File: src/rtl/lsu_pkg.sv
// Shared definitions for the load/store unit: FSM state encoding, access-size
// encodings and the memory-port enable codes, plus small encoding helpers.
package lsu_pkg;

    localparam int ADDR_W = 12;
    localparam int DATA_W = 32;

    typedef enum logic [2:0] {
        IDLE     = 3'd0,
        STORE    = 3'd1,
        LD_ISSUE = 3'd2,
        LD_CAPT  = 3'd3,
        RESP     = 3'd4
    } lsu_state_t;

    // Access size as presented on req_size
    localparam logic SIZE_BYTE = 1'b0;
    localparam logic SIZE_WORD = 1'b1;

    // Memory write-enable codes
    localparam logic [1:0] WE_NONE = 2'b00;
    localparam logic [1:0] WE_BYTE = 2'b01;
    localparam logic [1:0] WE_WORD = 2'b10;

    // Memory read-size codes; RE_BYTE doubles as the idle value
    localparam logic [1:0] RE_BYTE = 2'b00;
    localparam logic [1:0] RE_WORD = 2'b01;

    function automatic logic [1:0] we_code(input logic size);
        return (size == SIZE_WORD) ? WE_WORD : WE_BYTE;
    endfunction

    function automatic logic [1:0] re_code(input logic size);
        return (size == SIZE_WORD) ? RE_WORD : RE_BYTE;
    endfunction

    // Byte stores only carry the low byte; upper bits are cleared
    function automatic logic [DATA_W-1:0] store_data(input logic size,
                                                     input logic [DATA_W-1:0] wdata);
        return (size == SIZE_WORD) ? wdata : {24'h0, wdata[7:0]};
    endfunction

endpackage

File: src/rtl/lsu_load_align.sv
// Load data alignment: passes a full word through, or takes the low byte of
// the memory word and extends it to 32 bits.
// Optional feature macro: LSU_SIGN_EXT_EN -- when defined, a byte load with
// is_signed=1 is sign-extended from bit 7; otherwise byte loads are always
// zero-extended and is_signed is ignored.
module lsu_load_align
    import lsu_pkg::*;
(
    input  logic [DATA_W-1:0] raw_data,
    input  logic              size,
    input  logic              is_signed,
    output logic [DATA_W-1:0] load_data
);

    logic ext_bit;

`ifdef LSU_SIGN_EXT_EN
    // Fill value for the upper 24 bits of a byte load
    assign ext_bit = is_signed & raw_data[7];
`else
    logic unused_is_signed;
    // Byte loads are always zero-extended in this build
    assign ext_bit          = 1'b0;
    assign unused_is_signed = is_signed;
`endif

    assign load_data[7:0] = raw_data[7:0];

    genvar gi;
    generate
        for (gi = 8; gi < DATA_W; gi++) begin : g_upper
            // Word loads keep the memory bit, byte loads take the fill value
            assign load_data[gi] = (size == SIZE_WORD) ? raw_data[gi] : ext_bit;
        end
    endgenerate

endmodule

File: src/rtl/load_store_unit.sv
// Single-outstanding load/store unit between a core request/response port and
// a synchronous data memory (read data registered by the memory).
// Sequence: IDLE -> STORE -> RESP, or IDLE -> LD_ISSUE -> LD_CAPT -> RESP.
// Optional feature macro: LSU_SIGN_EXT_EN (signed byte loads, see lsu_load_align).
module load_store_unit
    import lsu_pkg::*;
(
    input  logic              clk,
    input  logic              reset_n,
    input  logic              req_valid,
    output logic              req_ready,
    input  logic              req_store,
    input  logic              req_size,
    input  logic              req_signed,
    input  logic [ADDR_W-1:0] req_addr,
    input  logic [DATA_W-1:0] req_wdata,
    output logic              rsp_valid,
    input  logic              rsp_ready,
    output logic [DATA_W-1:0] rsp_data,
    output logic [ADDR_W-1:0] mem_address,
    output logic [1:0]        mem_write_enable,
    output logic [1:0]        mem_read_enable,
    output logic [DATA_W-1:0] mem_write_data,
    input  logic [DATA_W-1:0] mem_read_data
);

    lsu_state_t        state_reg;
    logic              size_reg;
    logic              signed_reg;
    logic              rsp_valid_reg;
    logic [DATA_W-1:0] rsp_data_reg;
    logic [ADDR_W-1:0] mem_address_reg;
    logic [1:0]        mem_we_reg;
    logic [1:0]        mem_re_reg;
    logic [DATA_W-1:0] mem_wdata_reg;
    logic [DATA_W-1:0] load_aligned;

    // Width/extension of the returned load word, from the captured request
    lsu_load_align u_load_align (
        .raw_data  (mem_read_data),
        .size      (size_reg),
        .is_signed (signed_reg),
        .load_data (load_aligned)
    );

    // Control FSM with all memory-side and response outputs registered
    always_ff @(posedge clk or negedge reset_n) begin
        if (!reset_n) begin
            state_reg       <= IDLE;
            size_reg        <= SIZE_BYTE;
            signed_reg      <= 1'b0;
            rsp_valid_reg   <= 1'b0;
            rsp_data_reg    <= '0;
            mem_address_reg <= '0;
            mem_we_reg      <= WE_NONE;
            mem_re_reg      <= RE_BYTE;
            mem_wdata_reg   <= '0;
        end else begin
            case (state_reg)
                IDLE: begin
                    if (req_valid) begin
                        size_reg        <= req_size;
                        signed_reg      <= req_signed;
                        mem_address_reg <= req_addr;
                        if (req_store) begin
                            mem_we_reg    <= we_code(req_size);
                            mem_wdata_reg <= store_data(req_size, req_wdata);
                            state_reg     <= STORE;
                        end else begin
                            mem_re_reg <= re_code(req_size);
                            state_reg  <= LD_ISSUE;
                        end
                    end
                end
                STORE: begin
                    // Write strobe lasts exactly this one cycle
                    mem_we_reg    <= WE_NONE;
                    rsp_data_reg  <= '0;
                    rsp_valid_reg <= 1'b1;
                    state_reg     <= RESP;
                end
                LD_ISSUE: begin
                    // Memory samples address/size at this edge
                    mem_re_reg <= RE_BYTE;
                    state_reg  <= LD_CAPT;
                end
                LD_CAPT: begin
                    rsp_data_reg  <= load_aligned;
                    rsp_valid_reg <= 1'b1;
                    state_reg     <= RESP;
                end
                RESP: begin
                    if (rsp_ready) begin
                        rsp_valid_reg <= 1'b0;
                        state_reg     <= IDLE;
                    end
                end
                default: begin
                    mem_we_reg    <= WE_NONE;
                    mem_re_reg    <= RE_BYTE;
                    rsp_valid_reg <= 1'b0;
                    state_reg     <= IDLE;
                end
            endcase
        end
    end

    // Ready comes straight from the state register, so it is 1 during reset
    assign req_ready        = (state_reg == IDLE);
    assign rsp_valid        = rsp_valid_reg;
    assign rsp_data         = rsp_data_reg;
    assign mem_address      = mem_address_reg;
    assign mem_write_enable = mem_we_reg;
    assign mem_read_enable  = mem_re_reg;
    assign mem_write_data   = mem_wdata_reg;

endmodule

File: config.mk
export PLATFORM = asap7
export DESIGN_NAME = load_store_unit
export DESIGN_NICKNAME = d
export VERILOG_FILES = /design/src/rtl/lsu_pkg.sv /design/src/rtl/lsu_load_align.sv /design/src/rtl/load_store_unit.sv
export SDC_FILE = /design/constraint.sdc
export NUM_CORES = 1
export LEC_CHECK = 0
export ABC_AREA = 1
export BUFFER_PORTS_ARGS = -buffer_cell BUFx2_ASAP7_75t_R
export CAP_MARGIN = 10
export CORE_UTILIZATION = 55
export CORNER = TC
export CTS_CLUSTER_DIAMETER = 20
export CTS_CLUSTER_SIZE = 10
export DETAILED_ROUTE_END_ITERATION = 7
export PLACE_DENSITY = 0.88
export SLEW_MARGIN = 20
export SYNTH_ARGS = -nofsm -noshare
export SYNTH_HDL_FRONTEND = slang
export SYNTH_SLANG_ARGS = --single-unit
File: constraint.sdc
# times in ps, capacitances in fF
create_clock -name clk -period 630 [get_ports clk]
set_clock_uncertainty 15 [all_clocks]
set_input_delay 94.5 -clock clk [delete_from_list [all_inputs] [get_ports clk]]
set_output_delay 94.5 -clock clk [all_outputs]
set_load 5 [all_outputs]
==> metrics.txt, run 1 <==
status=complete, no violations; Clk Latency, worst-skew pair=approximately 65 ps; Crit path arrival time=roughly 490 ps; Post-Syn Instances=around 370; grt total ovfl=0; reg2reg setup slack=approximately 180 ps; Initial Util=between 50% and 60%; Die H=between 10 and 15 um; # diodes=0; # DRC=0; share of the synthesized area in the top cell type=a little under three fifths; total power=660 uW; largest net degree at the start of global routing=between 50 and 60; fin crit period=~450 ps; final setup violating endpoints=0; DR iter-0 viols=between 60 and 70; WL/cell=around 1.7 um; critical path type=flop to flop; CP Max Fanout=40; CTS resizes=0; asr flop ratio synth=100%; Nets=a little under 700; Fin. Hold Viols=0; non-filler cells, final=679; Tcrit/Tclk final=between 70% and 80%; dpl cells=661; Hold Crit Class=input port to asynchronous set/reset pin; first-pass GRT wire length=roughly 1900 um; R2R depth=6; TritonCTS clock tree=built; Reg clk slew, reported paths=around 40 ps; RePlAce Congestion=around 0.53; RSZ-0062 raised after global routing=false; list of most frequent post-synthesis cells=INVx1, DFFASRHQNx1, NAND2x1; setup TNS=0 ps; die width=approximately 12 um; CTS Buf Count=9; number of global-route vias before repair=4107; gr usage total=under 10%; core region area=~100 sq um; Worst EP required=673 ps; CP endpoint kind=flop; register area share after synthesis=between 50% and 60%; CP startpoint kind=flop; Worst Max-Slew Pin Slew=223 ps; DPL Wire Length=~900 um; Slew Limit Fails=0; Pleak=46.3 nW; Synth area leader=DFFASRHQNx1; # port buffers=around 160; DIE AREA=about 150 sq um; Critical R2R Capture=mem_write_data[0]$_DFFE_PN0P_; Avg Cell Area, Syn=between 0.15 and 0.2 sq um; Ys Warns=1; Root Buffer Master=BUFx2; top cells by area, synth=DFFASRHQNx1, INVx1, NAND2x1; Mapped Area=55.9 sq um; Seq cells post-synth=84; Sink Count=84; Pwr per Cell Area=approximately 9000 nW/um^2; Vias/cell=approximately 6.2; Max-slew headroom=approximately 30%; Row Count=37; num ports=165; Max Cap Viol=0; Detail Route Antenna Nets=0; maximum clock path buffer count=2; Hold Buf Count CTS=0; Pre-Repair DR Iteration Count=3; VDD IR max=around 0.0032 V; Achievable Freq=2220 MHz; share of cells above drive strength 1=a little under a third; drt total wl=between 1000 and 1500 um; FF-to-FF Start=state_reg[2]$_DFFE_PN0P_; Layout area overhead=31.5%; most common cell in the netlist=INVx1; total number of vias=about 4.2k; Post-CTS Setup Inserts=0; Most used DFF post-synth=DFFASRHQNx1; H-tree depth=3; library cells used by synthesis=26
routing by layer:
layer / track usage (%) / share of wire [%] / vias to the layer above / wire [um]
M1: - / - / 1554 / -
M2: 21.2 / 31 / 2186 / 364
M3: 18.6 / 47 / 367 / 545
M4: 3.67 / 14 / 96 / 162
M5: 5.34 / 8.0 / 0 / 93
M6: 0 / 0 / 0 / 0
M7: 0 / 0 / - / 0
stage by stage:
| stage | hold slack, ps | area, sq um | worst slack (ps) | utilization [%] |
|---|---|---|---|---|
| global placement | 41.5 | 71.5 | 200 | 71.3 |
| floorplan | 39.8 | 59.6 | 345 | - |
| detailed placement | 41.5 | 71.5 | 192 | 71.3 |
| finish | 9.77 | 73.5 | 180 | 73.3 |
| global route | 5.46 | 73.5 | 161 | 73.3 |
| CTS | 23.3 | 73.0 | 184 | 72.7 |
worst max-delay path, stage by stage (launching register included):
cell	delay, ps
DFFASRHQNx1	101
NAND2x2	42
NOR2x2	39
NAND2x2	56
NOR2x2	105
NAND2x1	46
OAI21x1	17
cell type report:
type                    instances  area, sq um
flip-flops and latches         84         31.8
fillers                       508         26.8
multi-input cells             166         18.0
repair buffers                165         12.5
inverters                      89         3.91
tie cells                      85         3.72
well taps                      74         2.16
clock buffers                  13         1.18
clock inverters                 3        0.233
kinds of logic (layout without fill, tap and decap cells):
kind of cell | count (synthesis) | after routing | synth area share (%)
and+or+nand+nor | 80 | 80 | 13.9
DFF | 84 | 84 | 56.9
buffers and inverters | 114 | 270 | 10.7
AOI/OAI and AO/OA | 86 | 86 | 18.3
other | 2 | 85 | 0.156
layout by cell type (no fill, tap or decap):
master,synthesis,layout
TIELOx1,1,1
INVx3,0,2
AND3x1,12,12
AO22x1,9,9
BUFx2,18,173
BUFx16f,0,1
TIEHIx1,1,84
NAND2x2,3,3
NOR2x1,6,6
AOI211x1,1,1
BUFx3,4,1
DFFASRHQNx1,84,84
OA21x2,1,1
INVx2,1,1
AND2x4,1,1
OAI22x1,16,16
OR3x1,8,8
AO21x1,15,15
AND2x2,1,1
NOR3x1,1,1
INVx4,0,1
BUFx10,0,1
NAND3x1,5,5
BUFx8,0,1
BUFx12f,0,1
NAND2x1,41,41
OAI21x1,20,20
INVx1,88,88
AO32x1,24,24
NOR2x2,2,2
power by group:
part | leakage [nW] | total, mW | switching (mW) | internal (mW)
Sequential | 13.1 | 0.243 | 0.0341 | 0.209
Clock | 1.55 | 0.0823 | 0.0510 | 0.0314
Combinational | 31.6 | 0.334 | 0.221 | 0.113
Total | 46.3 | 0.660 | 0.306 | 0.354
how the worst max path moves through the flow:
stage	from	endpoint	slack [ps]	cells past startpoint
2_1_floorplan	state_reg[0]$_DFFE_PN0P_	req_ready	345	3
3_3_place_gp	state_reg[0]$_DFFE_PN0P_	mem_write_enable[0]$_DFFE_PN0P_	200	7
3_5_place_dp	state_reg[0]$_DFFE_PN0P_	mem_write_enable[0]$_DFFE_PN0P_	192	7
4_1_cts	state_reg[0]$_DFFE_PN0P_	mem_read_enable[0]$_DFFE_PN0P_	184	7
5_1_grt	state_reg[0]$_DFFE_PN0P_	mem_read_enable[0]$_DFFE_PN0P_	161	7
6_report	state_reg[2]$_DFFE_PN0P_	mem_write_data[0]$_DFFE_PN0P_	180	6
Note: power is estimated with default switching activity, not from simulation.
==> inputs of run 2 (changes only) <==
--- a/config.mk
+++ b/config.mk
@@ -5,15 +5,15 @@
 export SDC_FILE = /design/constraint.sdc
 export NUM_CORES = 1
 export LEC_CHECK = 0
-export ABC_AREA = 1
+export ABC_AREA = 0
 export BUFFER_PORTS_ARGS = -buffer_cell BUFx2_ASAP7_75t_R
 export CAP_MARGIN = 10
-export CORE_UTILIZATION = 55
+export CORE_UTILIZATION = 50
 export CORNER = TC
 export CTS_CLUSTER_DIAMETER = 20
 export CTS_CLUSTER_SIZE = 10
 export DETAILED_ROUTE_END_ITERATION = 7
-export PLACE_DENSITY = 0.88
+export PLACE_DENSITY = 0.82
 export SLEW_MARGIN = 20
 export SYNTH_ARGS = -nofsm -noshare
 export SYNTH_HDL_FRONTEND = slang
==> constraint.sdc (replaced) <==
# times in ps, capacitances in fF
create_clock -name clk -period 460 [get_ports clk]
set_clock_uncertainty 15 [all_clocks]
set_input_delay 69 -clock clk [delete_from_list [all_inputs] [get_ports clk]]
set_output_delay 69 -clock clk [all_outputs]
set_load 5 [all_outputs]
==> run 2 against run 1 <==
Non-clock buffer count grew 51. Cell area is 1.4% higher. Clock-buffer cell count increased by 1. Critical path depth is 2 lower. First-iteration DRC count up 19%. Register-to-register slack got worse by 51 ps. Via count rose by 1.8%. Critical path type unchanged. Critical endpoint is now rsp_data[26]$_DFFE_PN0P_.
==> metrics.txt, run 2 <==
Crit path arrival time=363 ps (-130 ps); first-pass GRT wire length=1980 um (+4.9%); DPL Wire Length=906 um (+1.1%); Most used DFF post-synth=DFFASRHQNx1; Post-CTS Setup Inserts=0 (unchanged); RePlAce Congestion=0.549 (+3.5%); Sink Count=84 (unchanged); Root Buffer Master=BUFx2; commonest non-fill, non-tap cell in the layout=BUFx2; total power=938 uW (+42%); Nets=707 (+3.5%); number of global-route vias before repair=4138 (+0.75%); Slew Limit Fails=0 (unchanged); Fin. Hold Viols=0 (unchanged); CTS resizes=0 (unchanged); share of cells above drive strength 1=46.1% (+15 points); die width=12.3 um (+2.1%); Detail Route Antenna Nets=0 (unchanged); largest net degree at the start of global routing=47 (-19%); setup TNS=0 ps (unchanged); Ys Warns=1 (unchanged); # port buffers=162 (unchanged); Pwr per Cell Area=12600 nW/um^2 (+40%); Max-slew headroom=32.2% (+2.0 points); core region area=102 sq um (+2.1%); Worst EP required=491 ps (-181 ps); CP Max Fanout=24 (-40%); TritonCTS clock tree=built; Achievable Freq=3020 MHz (+36%); Reg clk slew, reported paths=39 ps (about the same); # DRC=0 (unchanged); Worst Max-Slew Pin Slew=217 ps (-6.48 ps); Die H=12.3 um (+2.1%); total number of vias=4277 (+1.8%); maximum clock path buffer count=2 (unchanged); DR iter-0 viols=82 (+19%); reg2reg setup slack=128 ps (-51 ps); H-tree depth=3 (unchanged); Pre-Repair DR Iteration Count=4 (+1); Max Cap Viol=0 (unchanged); gr usage total=10.2% (+0.39 points); Mapped Area=53.4 sq um (-4.5%); share of the synthesized area in the top cell type=59.6% (+2.7 points); status=complete, no violations; WL/cell=1.77 um (+3.5%); library cells used by synthesis=25 (-3.8%); critical path type=flop to flop; Hold Crit Class=input port to asynchronous set/reset pin; most frequent cells in the layout=BUFx2, INVx1, DFFASRHQNx1, TIEHIx1, AO22x2; Tcrit/Tclk final=72.1% (+0.57 points); Layout area overhead=39.6%; drt total wl=1250 um (+7.1%); fin crit period=332 ps (-119 ps); CP endpoint kind=flop; Post-Syn Instances=334 (-8.7%); Hold Buf Count CTS=52 (+52); Clk Latency, worst-skew pair=66 ps (about the same); top cells by area, synth=DFFASRHQNx1, AO22x2, INVx1; Vias/cell=6.08 (-1.7%); FF+latch area=31.8 sq um (unchanged); DIE AREA=152 sq um (+4.2%); RSZ-0062 raised after global routing=false; VDD IR max=0.00469 V (+48%); asr flop ratio synth=100% (unchanged); Multi-input gate area=15.4 sq um (-14%); num ports=165 (unchanged); Avg Cell Area, Syn=0.160 sq um (+4.6%); Seq cells post-synth=84 (unchanged); Synth area leader=DFFASRHQNx1; grt total ovfl=0 (unchanged); final setup violating endpoints=0 (unchanged); CTS Buf Count=9 (unchanged); Initial Util=52.1% (-3.6 points); # diodes=0 (unchanged); most common cell in the netlist=INVx1; CP startpoint kind=flop; Row Count=37 (unchanged); Fill cells=522 (+2.8%); Pleak=50.2 nW (+8.4%); register area share after synthesis=59.6% (+2.7 points); list of most frequent post-synthesis cells=INVx1, DFFASRHQNx1, AO22x2
## run 2: cell type report
class	count	share of cell area [%]
Tap cell	74	2.89
Clock inverter	2	0.215
Inverter	87	5.14
Multi-Input combinational cell	141	20.7
Clock buffer	14	2.09
Sequential cell	84	42.7
Tie cell	85	4.99
Timing Repair Buffer	216	21.2
## run 2: critical path, cell delays in order (launching register included)
cell         delay [ps]
DFFASRHQNx1          92
INVx2                28
AND2x2               41
AND3x1               88
AO22x1               40
## run 2: kinds of logic (layout without fill, tap and decap cells)
| logic type | count (synthesis) | in the layout | share of synthesized area, % |
|---|---|---|---|
| buffers and inverters | 107 | 319 | 11.3 |
| AOI/OAI and AO/OA | 88 | 88 | 19.7 |
| DFF | 84 | 84 | 59.6 |
| and+or+nand+nor | 53 | 53 | 9.26 |
| other | 2 | 85 | 0.164 |
## run 2: report_power, final
group	leakage (nW)	internal [mW]	switching [mW]
Sequential	13.2	0.294	0.0393
Combinational	34.9	0.182	0.292
Clock	2.05	0.0596	0.0709
Total	50.2	0.536	0.402
## run 2: metrics by stage
step / area, sq um / std cells / setup WS [ps] / hold WS, ps / util, %
final: 74.5 / 703 / 128 / 13.2 / 72.7
after floorplan: 57.0 / 417 / 210 / 32.8 / -
after global placement: 69.0 / 635 / 141 / 43.8 / 67.4
after detailed placement: 69.0 / 635 / 137 / 43.8 / 67.4
after CTS: 74.5 / 703 / 127 / 9.04 / 72.7
after global routing: 74.5 / 703 / 116 / 4.79 / 72.7
## run 2: worst paths after layout
check                           cells after the start                       startpoint                         endpoint
max in group asynchronous                           2                          reset_n         rsp_data[15]$_DFFE_PN0P_
worst max-delay path                                4         state_reg[0]$_DFFE_PN0P_         rsp_data[26]$_DFFE_PN0P_
worst max register to register                      4         state_reg[0]$_DFFE_PN0P_         rsp_data[26]$_DFFE_PN0P_
worst min register to register                      1  mem_write_enable[1]$_DFFE_PN0P_  mem_write_enable[1]$_DFFE_PN0P_
min in group clk                                    3                     req_wdata[0]    mem_write_data[0]$_DFFE_PN0P_
worst min-delay path                                1                          reset_n       mem_address[1]$_DFFE_PN0P_
## run 2: layer usage
metal  global-route usage, %  vias to the layer above  routed length (um)
M7                         0                        -                   0
M6                         0                        0                   0
M5                      5.52                        0                 106
M4                      3.15                      122                 146
M3                      20.8                      375                 617
M2                      20.9                     2219                 377
M1                         -                     1561                   -
==> inputs of run 3 (changes only) <==
--- a/config.mk
+++ b/config.mk
@@ -8,12 +8,12 @@
 export ABC_AREA = 0
 export BUFFER_PORTS_ARGS = -buffer_cell BUFx2_ASAP7_75t_R
 export CAP_MARGIN = 10
-export CORE_UTILIZATION = 50
+export CORE_UTILIZATION = 45
 export CORNER = TC
 export CTS_CLUSTER_DIAMETER = 20
 export CTS_CLUSTER_SIZE = 10
 export DETAILED_ROUTE_END_ITERATION = 7
-export PLACE_DENSITY = 0.82
+export PLACE_DENSITY = 0.78
 export SLEW_MARGIN = 20
 export SYNTH_ARGS = -nofsm -noshare
 export SYNTH_HDL_FRONTEND = slang
==> constraint.sdc (replaced) <==
# times in ps, capacitances in fF
create_clock -name clk -period 280 [get_ports clk]
set_clock_uncertainty 15 [all_clocks]
set_input_delay 42 -clock clk [delete_from_list [all_inputs] [get_ports clk]]
set_output_delay 42 -clock clk [all_outputs]
set_load 5 [all_outputs]
==> run 3 against run 2 <==
Register-to-register slack lost 120 ps. Die area grew 9.3%. Non-clock buffer count grew 89. Cell area grew 9.7%. Clock power grew 73%. Critical path depth shrank 1. Critical endpoint is now req_ready.
==> metrics.txt, run 3 (synthesis results as in run 2) <==
status=complete, no violations; VDD IR max=0.00896 V (+91%); RSZ-0062 raised after global routing=false; Worst Min Path Start=rsp_ready; setup TNS=0 ps (unchanged); DR WL M3=685 um (+11%); Pwr per Cell Area=19600 nW/um^2 (+56%); post-route setup slack=9.15 ps (-119 ps); Pre-Repair DR Iteration Count=3 (-1); Pleak=57.6 nW (+15%); Row Count=40 (+8.1%); # diodes=0 (unchanged); Root Buffer Master=BUFx4; WL/cell=1.72 um (-3.0%); Critical-path top delay cell=DFFASRHQNx1; final setup violating endpoints=0 (unchanged); Crit. Startpoint=state_reg[0]$_DFFE_PN0P_; DIE AREA=166 sq um (+9.3%); Max Cap Viol=0 (unchanged); Worst EP required=223 ps (-268 ps); Slew Limit Fails=0 (unchanged); total number of vias=4583 (+7.2%); drt total wl=1370 um (+10%); commonest non-fill, non-tap cell in the layout=BUFx2; maximum clock path buffer count=2 (unchanged); CP startpoint kind=flop; Initial Util=45.5% (-6.5 points); CP Max Fanout=7 (-71%); Vias/cell=5.74 (-5.6%); Max-slew headroom=62.0% (+30 points); Hold Crit Class=input port to flop; fin crit period=between 200 and 300 ps; first-pass GRT wire length=2180 um (+10%); Worst path max stage delay=66 ps (-26 ps); die width=12.9 um (+4.5%); reg2reg setup slack=10 ps (-119 ps); critical path type=flop to output port; gr usage total=10.2% (about the same); Crit path arrival time=214 ps (-149 ps); TritonCTS clock tree=built; Achievable Freq=~3700 MHz; WP buf/inv=2 (+1); most frequent cells in the layout=BUFx2, INVx1, DFFASRHQNx1, TIEHIx1, AO22x2; M2 Wirelength=442 um (+17%); Clk Latency, worst-skew pair=62 ps (-3 ps); CP endpoint kind=output port; Reg clk slew, reported paths=24 ps (-16 ps); # DRC=0 (unchanged); DR iter-0 viols=104 (+27%); number of global-route vias before repair=4695 (+13%); Setup WS pre-CTS=11.5 ps (-125 ps); DPL Wire Length=908 um (+0.20%); RePlAce Congestion=0.547 (-0.53%); crit path cell chain=BUFx3 -> AND3x4 -> BUFx4f; Detail Route Antenna Nets=0 (unchanged); core region area=117 sq um (+14%); # port buffers=162 (unchanged); delay-heaviest family, CP=flip-flops; Fin. Hold Viols=0 (unchanged); Layout area overhead=53.2%; num ports=165 (unchanged); Nets=796 (+13%); grt total ovfl=0 (unchanged); share of cells above drive strength 1=53.1% (+7.0 points); Die H=12.9 um (+4.5%); Sink Count=84 (unchanged); H-tree depth=3 (unchanged); CTS Buf Count=9 (unchanged); Tcrit/Tclk final=between 90% and 100%; FF-to-FF Start=state_reg[0]$_DFFE_PN0P_; M4 Routed Length=177 um (+21%); largest net degree at the start of global routing=33 (-30%); Worst Max-Slew Pin Slew=122 ps (-95.4 ps)
run 3: changes by cell type in the layout (fill, tap and decap cells not counted):
| cell | change |
|---|---|
| BUFx4f | +1 |
| INVx4 | +1 |
| BUFx4 | +9 |
| AND4x1 | -1 |
| BUFx2 | +73 |
| BUFx3 | +5 |
| BUFx10 | +1 |
| AND4x2 | +1 |
| BUFx6f | +3 |
| AND3x4 | +1 |
| INVx3 | -1 |
| AND3x1 | -1 |
| BUFx8 | -3 |
run 3: worst paths after layout:
path / cells after the start / end
worst min-delay path: 4 / state_reg[2]$_DFFE_PN0P_
worst max register to register: 6 / rsp_data[22]$_DFFE_PN0P_
worst max-delay path: 3 / req_ready
max in group asynchronous: 4 / mem_write_data[12]$_DFFE_PN0P_
min in group asynchronous: 4 / rsp_data[19]$_DFFE_PN0P_
worst min register to register: 1 / mem_write_enable[1]$_DFFE_PN0P_
run 3: final cells by class:
cell class / instances / area, sq um
Clock buffer: 14 / 1.65
Clock inverter: 2 / 0.175
Fill cell: 573 / 35.4
Inverter: 87 / 3.83
Multi-Input combinational cell: 141 / 15.6
Sequential cell: 84 / 31.8
Tap cell: 80 / 2.33
Tie cell: 85 / 3.72
Timing Repair Buffer: 305 / 22.7
run 3: worst min-delay path, cell delays in order:
cell and delay [ps]:
BUFx2 13, INVx1 6, AND3x1 16, AO21x1 20
run 3: timing repair:
action	4_1_cts	5_1_grt
setup buffers	0	1
resized for setup	2	4
setup endpoints to repair	1	13
hold buffers	132	1
hold endpoints to repair	103	6
run 3: per-layer routing:
metal / vias to the layer above / share of wire (%) / GRT usage, %
M7: - / 0 / 0
M6: 0 / 0 / 0
M5: 0 / 5.0 / 3.60
M4: 91 / 13 / 4.91
M3: 368 / 50 / 21.4
M2: 2385 / 32 / 20.2
M1: 1739 / - / -
run 3: report_power, final:
part / internal [mW] / switching [mW] / total, mW
Clock: 0.110 / 0.118 / 0.227
Sequential: 0.486 / 0.0579 / 0.543
Combinational: 0.335 / 0.501 / 0.835
run 3: stage by stage:
stage          util (%)  power (mW)  instances  area (sq um)  hold WS [ps]
6_report           69.8        1.61        798          81.8          4.30
4_1_cts            69.5        1.60        796          81.4         0.391
2_1_floorplan         -        1.15        417          57.0          5.84
3_5_place_dp       59.7        1.34        648          69.9          44.7
5_1_grt            69.8        1.66        798          81.8          2.92
3_3_place_gp       59.7        1.33        648          69.9          43.6
